### src/rtl/mips_exec_core.sv
`default_nettype none
// ============================================================================
//  Module   : mips_exec_core
//  Brief    : Single-cycle MIPS decode/execute slice: main control, ALU
//             control, operand-B select with sign extension, 32-bit ALU and
//             a registered copy of the ALU result and zero flag.
//  Revision : 1.0 - initial release
// ============================================================================
module mips_exec_core (
    input  logic        clk,
    input  logic        rst_n,
    input  logic [31:0] i_instr,
    input  logic [31:0] i_read1,
    input  logic [31:0] i_read2,
    output logic        o_reg_dst,
    output logic        o_branch,
    output logic        o_mem_read,
    output logic        o_mem_to_reg,
    output logic        o_mem_write,
    output logic        o_alu_src,
    output logic        o_reg_write,
    output logic        o_jump,
    output logic [1:0]  o_alu_op,
    output logic [3:0]  o_alu_ctrl,
    output logic [4:0]  o_write_addr,
    output logic [31:0] o_imm_ext,
    output logic [31:0] o_alu_result,
    output logic        o_alu_zero,
    output logic [31:0] o_result_q,
    output logic        o_zero_q
);

    localparam logic [5:0] c_OP_RTYPE = 6'b000000;
    localparam logic [5:0] c_OP_LW    = 6'b100011;
    localparam logic [5:0] c_OP_SW    = 6'b101011;
    localparam logic [5:0] c_OP_BEQ   = 6'b000100;
    localparam logic [5:0] c_OP_ADDI  = 6'b001000;
    localparam logic [5:0] c_OP_J     = 6'b000010;

    localparam logic [3:0] c_ALU_AND  = 4'b0000;
    localparam logic [3:0] c_ALU_OR   = 4'b0001;
    localparam logic [3:0] c_ALU_ADD  = 4'b0010;
    localparam logic [3:0] c_ALU_SUB  = 4'b0110;
    localparam logic [3:0] c_ALU_SLT  = 4'b0111;
    localparam logic [3:0] c_ALU_NOR  = 4'b1100;
    localparam logic [3:0] c_ALU_BAD  = 4'b1111;

    logic [5:0]  w_opcode;
    logic [5:0]  w_funct;
    logic [31:0] w_op_b;
    logic [31:0] r_result_q;
    logic        r_zero_q;

    assign w_opcode = i_instr[31:26];
    assign w_funct  = i_instr[5:0];

    // Main control decode from the opcode; unknown opcodes leave everything low
    always_comb begin
        o_reg_dst    = 1'b0;
        o_branch     = 1'b0;
        o_mem_read   = 1'b0;
        o_mem_to_reg = 1'b0;
        o_mem_write  = 1'b0;
        o_alu_src    = 1'b0;
        o_reg_write  = 1'b0;
        o_jump       = 1'b0;
        o_alu_op     = 2'b00;
        case (w_opcode)
            c_OP_RTYPE: begin
                o_reg_dst   = 1'b1;
                o_reg_write = 1'b1;
                o_alu_op    = 2'b10;
            end
            c_OP_LW: begin
                o_alu_src    = 1'b1;
                o_mem_to_reg = 1'b1;
                o_reg_write  = 1'b1;
                o_mem_read   = 1'b1;
            end
            c_OP_SW: begin
                o_alu_src   = 1'b1;
                o_mem_write = 1'b1;
            end
            c_OP_BEQ: begin
                o_branch = 1'b1;
                o_alu_op = 2'b01;
            end
            c_OP_ADDI: begin
                o_alu_src   = 1'b1;
                o_reg_write = 1'b1;
            end
            c_OP_J: begin
                o_jump = 1'b1;
            end
            default: ;
        endcase
    end

    // ALU control: class from main control, refined by funct for R-type
    always_comb begin
        o_alu_ctrl = c_ALU_ADD;
        case (o_alu_op)
            2'b01: o_alu_ctrl = c_ALU_SUB;
            2'b10: begin
                case (w_funct)
                    6'b100000: o_alu_ctrl = c_ALU_ADD;
                    6'b100010: o_alu_ctrl = c_ALU_SUB;
                    6'b100100: o_alu_ctrl = c_ALU_AND;
                    6'b100101: o_alu_ctrl = c_ALU_OR;
                    6'b101010: o_alu_ctrl = c_ALU_SLT;
                    6'b100111: o_alu_ctrl = c_ALU_NOR;
                    default:   o_alu_ctrl = c_ALU_BAD;
                endcase
            end
            default: o_alu_ctrl = c_ALU_ADD;
        endcase
    end

    assign o_write_addr = o_reg_dst ? i_instr[15:11] : i_instr[20:16];
    assign o_imm_ext    = {{16{i_instr[15]}}, i_instr[15:0]};
    assign w_op_b       = o_alu_src ? o_imm_ext : i_read2;

    // 32-bit ALU; unsupported codes yield zero so the zero flag reads 1
    always_comb begin
        o_alu_result = 32'd0;
        case (o_alu_ctrl)
            c_ALU_AND: o_alu_result = i_read1 & w_op_b;
            c_ALU_OR:  o_alu_result = i_read1 | w_op_b;
            c_ALU_ADD: o_alu_result = i_read1 + w_op_b;
            c_ALU_SUB: o_alu_result = i_read1 - w_op_b;
            c_ALU_SLT: o_alu_result = {31'd0, ($signed(i_read1) < $signed(w_op_b))};
            c_ALU_NOR: o_alu_result = ~(i_read1 | w_op_b);
            default:   o_alu_result = 32'd0;
        endcase
    end

    assign o_alu_zero = (o_alu_result == 32'd0);

    // Registered copy of result and zero flag, cleared asynchronously
    always_ff @(posedge clk or negedge rst_n) begin
        if (!rst_n) begin
            r_result_q <= 32'd0;
            r_zero_q   <= 1'b0;
        end else begin
            r_result_q <= o_alu_result;
            r_zero_q   <= o_alu_zero;
        end
    end

    assign o_result_q = r_result_q;
    assign o_zero_q   = r_zero_q;

endmodule
`default_nettype wire

### config.mk
export PLATFORM = ihp-sg13g2
export DESIGN_NAME = mips_exec_core
export DESIGN_NICKNAME = d
export VERILOG_FILES = /design/src/rtl/mips_exec_core.sv
export SDC_FILE = /design/constraint.sdc
export NUM_CORES = 1
export LEC_CHECK = 0
export BUFFER_PORTS_ARGS = -buffer_cell sg13g2_buf_4
export CELL_PAD_IN_SITES_DETAIL_PLACEMENT = 0
export CELL_PAD_IN_SITES_GLOBAL_PLACEMENT = 1
export CORE_ASPECT_RATIO = 0.5
export CORE_MARGIN = 25
export CORE_UTILIZATION = 38
export CTS_BUF_LIST = sg13g2_buf_4 sg13g2_buf_8 sg13g2_buf_16
export CTS_CLUSTER_SIZE = 7
export DETAILED_ROUTE_END_ITERATION = 6
export HOLD_SLACK_MARGIN = 0.15
export PLACE_DENSITY_LB_ADDON = 0.1
export SYNTH_ARGS = -nofsm -noshare
export SYNTH_HDL_FRONTEND = slang
export SYNTH_SLANG_ARGS = --single-unit
### constraint.sdc
create_clock -name clk -period 4 [get_ports clk]
set_input_delay 0.4 -clock clk [delete_from_list [all_inputs] [get_ports clk]]
set_output_delay 0.4 -clock clk [all_outputs]
set_load 0.005 [all_outputs]
Yosys cells after proc, flatten, opt, wreduce, memory -nomap -nowiden

Cells that the tools add are included.

Register bits after elaboration: 33
Output and inout port bits: 117
Input bits: 98
Word-level logic and storage cells: 44

Order comparisons: 1
Reductions and logical operators: 5
$add $sub $neg: 2
Equal/unequal tests: 18
Bitwise operators: 3
Muxes and demuxes: 13

Operators with widths:

| kind                                                             | count |
|---|---|
| 32-bit case mux with 6 select lines                              | 1 |
| 6-bit == test (second input constant)                            | 8 |
| 32-bit adder                                                     | 1 |
| 32-bit AND                                                       | 1 |
| 32-bit logical NOT                                               | 1 |
| 32-bit < comparator                                              | 1 |
| 32-bit 2-to-1 mux                                                | 1 |
| 32-bit inverter                                                  | 1 |
| 32-bit bitwise OR                                                | 1 |
| 32-bit subtractor                                                | 1 |
| 4-bit case mux with 6 select lines                               | 1 |
| 4-bit by 3-bit == test with 1-bit output (second input constant) | 2 |
| 4-bit case mux with 2 select lines                               | 1 |
| 1-bit 2-to-1 mux                                                 | 7 |
| 6-bit by 2-bit == test with 1-bit output (second input constant) | 1 |
| 6-bit by 3-bit == test with 1-bit output (second input constant) | 1 |
| 6-bit by 4-bit == test with 1-bit output (second input constant) | 1 |
| 6-bit logical NOT                                                | 1 |
| 3-bit OR reduction                                               | 2 |
| 5-bit 2-to-1 mux                                                 | 1 |
| 4-bit by 1-bit == test with 1-bit output (second input constant) | 1 |
| 4-bit by 2-bit == test with 1-bit output (second input constant) | 1 |
| 4-bit == test (second input constant)                            | 1 |
| 4-bit logical NOT                                                | 1 |
| other kinds (3)                                                  | 3 |

Depth between registers and ports, before layout

Gate-level depths: netlist of the first run.

Depth in word-level cells: 8
Gate-level depth with buffers: 25
Mapped depth without buffers: 20

Worst setup path before layout of the first run

No wires, ideal clock.

Path kind: input to output
Start: in i_instr[31]
End: out o_alu_zero
Arrival: 3.207 ns
Buffers on the path: 3
Stages: 22
Data required time: 3.600 ns
Slack: 0.393 ns
Cells stage by stage: or3_2 -> o21ai_1 -> buf_8 -> buf_8 -> nand3_1 -> and2_1 -> a221oi_1 -> nand2b_2 -> nand4_1 -> nand3b_1 -> a21o_1 -> buf_4 -> a22oi_1 -> a221oi_1 -> a21o_2 -> a21o_1 -> a22oi_1 -> nor3_1 -> mux2_1 -> a22oi_1 -> nand4_1 -> nor4_2

Longest elaborated chain between the ends: 8
Elaborated cells between the ends (all ways): 26
Those cells by class: 2 x add/sub; 1 x order compare; 11 x eq/ne; 5 x mux; 3 x bitwise; 4 x reduce/logical

RTL lines:

| item                                                                      | RTL line | source |
|---|---|---|
| from (decl)                                                               | 12       | `input logic [31:0] i_instr,` |
| parallel branches: the longest is 6 deep, another holds 32-bit subtractor | -        |  |
| 32-bit case mux with 6 select lines (*)                                   | 126      | `case (o_alu_ctrl)` |
| 32-bit logical NOT (*)                                                    | 137      | `assign o_alu_zero = (o_alu_result == 32'd0);` |
| to (decl)                                                                 | 28       | `output logic o_alu_zero,` |

Mark *: on every way between the ends.

Worst setup path after layout of the first run

Start: in i_instr[27]
End: out o_alu_zero

Same word-level chain as after synthesis.

==> results_dict.tcl, run 1 <==
set metrics [dict create \
    n_antenna_cell 0 \
    clk_path_buf_depth 2 \
    final_common_cell "buf_1" \
    switching_share_pct 33.30 \
    layout-drive-gt1-share_pct 19.14 \
    cp_slowest_cell "mux2_1" \
    switchingPower_w 0.0005923 \
    comb_power_share_pct 52.7 \
    wire_per_inst_microns 26.50 \
    synth_fp_nets 1229 \
    syn-cell-area_sq_um 12230 \
    seqPwrFrac_pct 30.6 \
    intPower_w 0.001186 \
    drt_drc_violations_left 0 \
    overflow 0 \
    fin_cells 1667 \
    status "complete, but fails checks" \
    grt_pass1_vias 9529 \
    crit_path_end_kind "primary output" \
    violations "negative setup slack" \
    fillers 1895 \
    critPathMostFrequentCell "buf_1" \
    synthFlopType "dfrbpq_1" \
    io_buffers 209 \
    routed_via_density 6.002 \
    ctsHoldBuffers 0 \
    cp.arrival_ns 3.94 \
    synth-seq-cells 33 \
    die_h_microns 176.9 \
    dp.cells 1585 \
    area_delta_synth_final_pct 47.60 \
    synth_cells 1131 \
    max_cap_viol_count 0 \
    grt_util_all_layers_pct 10.34 \
    power_density_nw_per_um2 98.52 \
    fin_setup_tns_ns -0.8909 \
    clock_sinks 33 \
    fin_crit_ns 4.341 \
    root_buffer "buf_8" \
    drv_slew 0 \
    rsz0062_at_grt "true" \
    firstDrtPassIters 4 \
    drv_fanout 0 \
    die_width_microns 303.7 \
    synth_top_area_share_pct 13.22 \
    h-tree-depth 3 \
    critPathLaunchType "primary input" \
    drtIter0Drc 604 \
    fin_nets 1760 \
    cts_made_buffers 9 \
    worst_pin_slew_ns 0.3460 \
    cpPeakStageDelay_ns 0.20 \
    dieArea_sq_um 53720 \
    setup_viol 6 \
    drt_wl_total_microns 44180 \
    fmax_ghz 0.2304 \
    synth_cell_types 39 \
    clkPwrFrac_pct 16.8 \
    hold_viol 0 \
    ant_nets 0 \
    grt_max_degree 9 \
    num_vias 10006 \
    core-area_sq_um 31550 \
    synth.avg_cell_area_sq_um 10.82 \
    ir_drop_mv 3.555 \
    initial_core_util_pct 38.77 \
    yosysSeqAreaShare_pct 13.22 \
    synthTopCellsByArea "dfrbpq_1 13%, o21ai_1 11%, a21oi_1 7.5%" \
    p_leak_nw 957.0 \
    worst_slack_ns -0.3410 \
    num_rows 33 \
    clk_pin_slew_ns 0.03 \
    cts_tree "built" \
    crit_path_end "o_alu_zero" \
    relSlewSlack_pct 86.20 \
    taps 0 \
    fin_crit_sh_pct 108.5 \
    dp_hpwl_microns 37480 \
    required_ns 3.60 \
    grt_pass1_wl_microns 66250 \
    yosysWarnings 1 \
    hold_path_class "in2async" \
    worstSetupStartpoint "i_instr[27]" \
    final_cell_mix "408 x buf_1, 209 x buf_4, 145 x o21ai_1, 96 x a21oi_1, 94 x nand2_1" \
    netlist.top_cell.by_area "dfrbpq_1" \
    place.gp.congestion 0.5123 \
    crit_fanout 8 \
    antenna_found_initial 0 \
    critPathKind "in2out" \
    ios 215 \
]
layer usage:
metal   wire, microns  share of wire [%]  vias to the layer above  GRT usage, %
Metal1              -                  -                     5066             -
Metal5             60               0.14                        -             0
Metal3          17600                 40                      425         15.07
Metal4           2346                5.3                        8       0.08885
Metal2          24170                 55                     4507         27.68
per-stage QoR:
stage	hold WS [ns]	utilization, %	power, W	area, sq um	worst slack, ns
3_5_place_dp	0.6024	53.76	0.001426	16960	-0.4098
4_1_cts	0.4138	55.87	0.001755	17630	-0.2313
5_1_grt	0.4102	57.22	0.001890	18060	-0.5825
6_report	0.4174	57.22	0.001779	18060	-0.3410
2_1_floorplan	0.4970	-	0.0009559	12230	0.3928
3_3_place_gp	0.6007	53.76	0.001413	16960	-0.2991
kinds of logic after synthesis:
| kind of cell | synth area share, % |
|---|---|
| AND/OR/NAND/NOR | 33.23 |
| AO/OA/AOI/OAI | 32.55 |
| multiplexers | 1.780 |
| flip-flops | 13.22 |
| buffers and inverters | 12.94 |
| XOR/XNOR | 6.290 |
power groups by stage:
stage	Combinational (W)	Clock, W	Sequential, W
3_3_place_gp	0.000866	0	0.000547
4_1_cts	0.000906	0.000305	0.000544
3_5_place_dp	0.000878	0	0.000548
2_1_floorplan	0.000408	0	0.000548
6_report	0.000937	0.000298	0.000544
5_1_grt	0.00102	0.000320	0.000547
critical path: cells and delay by family:
| kind | cells | cell delay, ns |
|---|---|---|
| multiplexers | 1 | 0.20 |
| AND/OR/NAND/NOR | 9 | 1.16 |
| buffers and inverters | 11 | 1.10 |
| AO/OA/AOI/OAI | 9 | 1.08 |
Yosys cell counts (2+ instances only):
master,count
o21ai_1,145
buf_1,107
a21oi_1,101
nand2_1,97
nor2_1,92
a221oi_1,59
nand3_1,54
inv_1,53
nor3_1,49
xnor2_1,45
and2_1,42
a21o_1,35
dfrbpq_1,33
a22oi_1,32
nand2b_1,27
buf_4,24
nand4_1,14
nor2b_1,13
or2_1,13
mux2_1,12
buf_2,10
nor4_1,10
or3_1,8
xor2_1,8
nand2_2,7
a21oi_2,6
and3_1,5
and4_1,5
nor4_2,5
or4_1,4
buf_8,3
nand3b_1,3
nor3_2,3
nand2b_2,2
repair_timing:
item	in CTS	in global routing
pin swaps	43	49
setup endpoints to repair	8	11
setup buffers	44	26
resized for setup	13	35
layout make-up:
cell class / count / area [sq um] / area share (%)
multi-input cells: 900 / 9183 / 50.86
repair buffers: 664 / 6704 / 37.13
flip-flops and latches: 33 / 1617 / 8.954
inverters: 54 / 301.2 / 1.668
clock buffers: 9 / 212.3 / 1.176
clock inverters: 7 / 38.10 / 0.2110
flip-flops by register name, indices dropped and copies added (netlist names):
| signal | count |
|---|---|
| o_result_q | 32 |
| o_zero_q | 1 |
worst min path at each step:
stage / startpoint / end / slack (ns)
after CTS: rst_n / o_result_q[9]$_DFF_PN0_ / 0.41
after detailed placement: rst_n / o_result_q[9]$_DFF_PN0_ / 0.60
final: rst_n / o_result_q[10]$_DFF_PN0_ / 0.42
after global placement: rst_n / o_result_q[9]$_DFF_PN0_ / 0.60
after global routing: rst_n / o_result_q[9]$_DFF_PN0_ / 0.41
after floorplan: rst_n / o_result_q[0]$_DFF_PN0_ / 0.50
Note: power is estimated with default switching activity, not from simulation.
==> inputs of run 2 (changes only) <==
--- a/config.mk
+++ b/config.mk
@@ -7,6 +7,4 @@
 export LEC_CHECK = 0
-export BUFFER_PORTS_ARGS = -buffer_cell sg13g2_buf_4
 export CELL_PAD_IN_SITES_DETAIL_PLACEMENT = 0
 export CELL_PAD_IN_SITES_GLOBAL_PLACEMENT = 1
-export CORE_ASPECT_RATIO = 0.5
 export CORE_MARGIN = 25
@@ -16,2 +14,3 @@
 export DETAILED_ROUTE_END_ITERATION = 6
+export DONT_BUFFER_PORTS = 1
 export HOLD_SLACK_MARGIN = 0.15
==> constraint.sdc (replaced) <==
create_clock -name clk -period 4 [get_ports clk]
set_input_delay 0 -clock clk [delete_from_list [all_inputs] [get_ports clk]]
set_output_delay 0 -clock clk [all_outputs]
set_load 0.005 [all_outputs]
==> results_dict.tcl, run 2 (same netlist as run 1, synthesis figures left out) <==
set metrics [dict create \
    place.gp.congestion 0.5636 \
    final_cell_mix "145 x o21ai_1, 101 x a21oi_1, 98 x buf_1, 96 x nand2_1, 92 x nor2_1" \
    wl_metal4_microns 867 \
    root_buffer "buf_8" \
    wire_per_inst_microns 35.49 \
    hold_viol 0 \
    layout-drive-gt1-share_pct 4.611 \
    die_width_microns 229.4 \
    cp.arrival_ns 3.67 \
    fin_setup_tns_ns 0 \
    routed_via_density 6.962 \
    drt_drc_violations_left 0 \
    final_util_pct 40.99 \
    setup_viol 0 \
    hold_depth 1 \
    grt_pass1_vias 8147 \
    fin_crit_ns 3.668 \
    hold_ws_ns 0.1471 \
    critPathLaunchType "primary input" \
    fmax_ghz 0.2726 \
    preCtsSetupSlack_ns 0.1650 \
    cts_tree "built" \
    dieArea_sq_um 52630 \
    min_from "i_instr[11]" \
    n_antenna_cell 0 \
    firstDrtPassIters 5 \
    power_density_nw_per_um2 108.9 \
    clock_sinks 33 \
    status "complete, no violations" \
    clk_path_buf_depth 2 \
    ir_drop_mv 3.492 \
    crit_path_end_kind "primary output" \
    fin_crit_sh_pct 91.71 \
    taps 0 \
    stdcell_area_sq_um 13000 \
    drv_slew 0 \
    drt-metal2-wl_microns 20000 \
    grt_util_all_layers_pct 10.28 \
    final_common_cell "o21ai_1" \
    crit_fanout 8 \
    ant_nets 0 \
    critPathKind "in2out" \
    worstSetupStartpoint "i_instr[28]" \
    hold_path_class "in2out" \
    h-tree-depth 3 \
    drv_fanout 0 \
    post_dp_cell_area_sq_um 11610 \
    worst_pin_slew_ns 0.5591 \
    relSlewSlack_pct 77.70 \
    worst_slack_ns 0.3317 \
    largest_register_ffs 32 \
    wl_metal3_microns 20680 \
    num_vias 8153 \
    fin_nets 1264 \
    drtIter0Drc 475 \
    core-area_sq_um 31720 \
    required_ns 4.00 \
    grt_max_degree 34 \
    io_buffers 0 \
    overflow 0 \
    critPathMostFrequentCell "buf_1" \
    cp_slowest_cell "dlygate4sd3_1" \
    ios 215 \
    dp_hpwl_microns 32660 \
    num_rows 47 \
    max_cap_viol_count 0 \
    grt_pass1_wl_microns 60340 \
    drt_wl_total_microns 41560 \
    whs_endpoint "o_write_addr[0]" \
    area_delta_synth_final_pct 6.289 \
    cts_made_buffers 9 \
    initial_core_util_pct 38.56 \
    p_leak_nw 1204 \
    cpPeakStageDelay_ns 0.38 \
    die_h_microns 229.4 \
    antenna_found_initial 0 \
]
[run 2: cell type report]
type	count	area (sq um)
multi-input cells	900	9056
inverters	54	295.7
clock inverters	7	38.10
fillers	2174	18720
repair buffers	168	1784
flip-flops and latches	33	1617
clock buffers	9	212.3
[run 2: stage by stage]
stage / std cells / total power, W
6_report: 1171 / 0.001415
5_1_grt: 1171 / 0.001507
4_1_cts: 1149 / 0.001410
3_5_place_dp: 1077 / 0.001068
3_3_place_gp: 1077 / 0.001069
2_1_floorplan: 1131 / 0.0009559
[run 2: timing repair]
| item | 4_1_cts | 5_1_grt |
|---|---|---|
| hold endpoints to repair | 103 | 0 |
| hold buffers | 56 | 0 |
| setup buffers | 0 | 17 |
| setup endpoints to repair | 0 | 5 |
| resized for setup | 0 | 5 |
[run 2: report_power, final]
part / total [W] / switching [W] / internal (W)
clock: 0.000290 / 0.000118 / 0.000170
sequential: 0.000555 / 0.0000236 / 0.000532
combinational: 0.000570 / 0.000342 / 0.000228
[run 2: critical path, delay by kind of cell]
kind | cells | cell delay [ns]
compound gates | 5 | 0.51
simple gates | 13 | 1.85
buf+inv | 8 | 1.29
[run 2: worst max-delay path by stage]
stage,to,slack [ns],cells past startpoint
final,o_alu_zero,0.33,26
after global routing,o_alu_zero,-0.005,26
after CTS,o_alu_zero,0.12,23
after detailed placement,o_zero_q$_DFF_PN0_,0.16,23
after global placement,o_zero_q$_DFF_PN0_,0.27,22
after floorplan,o_zero_q$_DFF_PN0_,1.04,22
[run 2: routing by layer]
layer / vias up / share of wire (%) / track usage, %
Metal4: 4 / 2.1 / 0.008430
Metal2: 3915 / 48 / 22.80
Metal5: - / 0.022 / 0
Metal3: 168 / 50 / 18.64
Metal1: 4066 / - / -
==> inputs of run 3 (changes only) <==
Settings changed: CORE_UTILIZATION 38 to 30.
==> results_dict.tcl, run 3 (same netlist as run 1, synthesis figures left out) <==
set metrics [dict create \
    clkPwrFrac_pct 21.1 \
    hold_depth 3 \
    status "complete, no violations" \
    relSlewSlack_pct 78.87 \
    stdcell_area_sq_um 13030 \
    required_ns 4.00 \
    final_cell_mix "145 x o21ai_1, 101 x a21oi_1, 98 x buf_1, 95 x nand2_1, 92 x nor2_1" \
    worst_slack_ns 0.2993 \
    initial_core_util_pct 30.36 \
    fmax_ghz 0.2702 \
    ios 215 \
    grt_pass1_wl_microns 63160 \
    cts_made_buffers 9 \
    antenna_found_initial 0 \
    hold_viol 0 \
    layout-drive-gt1-share_pct 5.541 \
    grt_max_degree 34 \
    firstDrtPassIters 4 \
    drv_slew 0 \
    drv_fanout 0 \
    final_common_cell "o21ai_1" \
    final_util_pct 32.34 \
    largest_register_ffs 32 \
    worst_pin_slew_ns 0.5298 \
    place.gp.congestion 0.5283 \
    drt_drc_violations_left 0 \
    max_cap_viol_count 0 \
    wire_per_inst_microns 38.08 \
    wl_metal3_microns 22620 \
    min_from "i_read1[17]" \
    hold_path_class "in2reg" \
    whs_endpoint "o_result_q[17]$_DFF_PN0_" \
    clk_path_buf_depth 2 \
    ant_nets 0 \
    crit_path_end_kind "primary output" \
    power_density_nw_per_um2 109.9 \
    fin_nets 1266 \
    drtIter0Drc 404 \
    n_antenna_cell 0 \
    fin_crit_ns 3.701 \
    switchingPower_w 0.0005027 \
    core-area_sq_um 40290 \
    ir_drop_mv 6.646 \
    cp.arrival_ns 3.70 \
    comb_power_share_pct 40.2 \
    crit_fanout 7 \
    critPathKind "in2out" \
    p_total_w 0.001432 \
    preCtsSetupSlack_ns 0.1455 \
    clock_sinks 33 \
    cp_slowest_cell "dlygate4sd3_1" \
    die_h_microns 251.9 \
    die_width_microns 251.9 \
    routed_via_density 6.887 \
    io_buffers 0 \
    root_buffer "buf_8" \
    grt_util_all_layers_pct 8.994 \
    dp_hpwl_microns 35880 \
    seqPwrFrac_pct 38.7 \
    clk_pin_slew_ns 0.03 \
    area_delta_synth_final_pct 6.526 \
    dieArea_sq_um 63470 \
    drt_wl_total_microns 44670 \
    cpPeakStageDelay_ns 0.40 \
    intPower_w 0.0009275 \
    dr.max_layer_used "Metal4" \
    h-tree-depth 3 \
    num_vias 8078 \
    switching_share_pct 35.10 \
    num_rows 53 \
    cts_tree "built" \
    taps 0 \
    drt-metal2-wl_microns 21340 \
    overflow 0 \
    p_leak_nw 1740 \
    setup_viol 0 \
    post_dp_cell_area_sq_um 11620 \
    grt_pass1_vias 8208 \
    wl_metal4_microns 715 \
    fin_crit_sh_pct 92.52 \
    critPathLaunchType "primary input" \
]
==> run 3: per-layer routing <==
layer / track usage [%] / vias to the layer above
Metal4: 0 / 0
Metal5: 0 / -
Metal2: 19.82 / 3899
Metal3: 16.44 / 111
Metal1: - / 4068
==> run 3: worst max path at each step <==
stage,start,end,slack (ns),cells past startpoint
2_1_floorplan,i_instr[31],o_zero_q$_DFF_PN0_,1.04,22
3_3_place_gp,i_instr[31],o_zero_q$_DFF_PN0_,0.22,22
5_1_grt,i_instr[27],o_alu_zero,-0.03,27
6_report,i_instr[31],o_alu_zero,0.30,25
3_5_place_dp,i_instr[31],o_zero_q$_DFF_PN0_,0.15,20
4_1_cts,i_instr[28],o_alu_zero,0.05,23
==> run 3: repair_timing <==
item / CTS / global route
gates resized for setup: 0 / 12
endpoints found under the setup margin: 0 / 5
hold buffers: 53 / 0
endpoints found under the hold margin: 99 / 0
setup buffers: 0 / 19
==> run 3: metrics by stage <==
| step | setup TNS, ns | std cells | hold slack (ns) |
|---|---|---|---|
| 6_report | 0 | 1173 | 0.1383 |
| 5_1_grt | -0.02648 | 1173 | 0.1565 |
| 4_1_cts | 0 | 1148 | 0.1504 |
| 3_5_place_dp | 0 | 1079 | 0.00003305 |
| 3_3_place_gp | 0 | 1079 | 0.00003260 |
| 2_1_floorplan | 0 | 1131 | 0.03045 |
==> run 3: layout make-up <==
cell class,instances,area (sq um)
Fill cell,2837,27260
Inverter,54,297.6
Clock inverter,7,38.10
Clock buffer,9,212.3
Sequential cell,33,1617
Multi-Input combinational cell,900,9077
Timing Repair Buffer,170,1789
==> run 3: worst max-delay path, delay by kind of cell <==
family	cells	cell delay, ns
buf+inv	6	1.10
simple gates	9	1.15
compound gates	10	1.46
==> run 3: power by group through the flow <==
stage | registers (W) | logic (W) | clock network, W
CTS | 0.000560 | 0.000562 | 0.000301
floorplan | 0.000548 | 0.000408 | 0
detailed placement | 0.000562 | 0.000517 | 0
global placement | 0.000564 | 0.000520 | 0
global route | 0.000561 | 0.000642 | 0.000317
finish | 0.000555 | 0.000575 | 0.000302
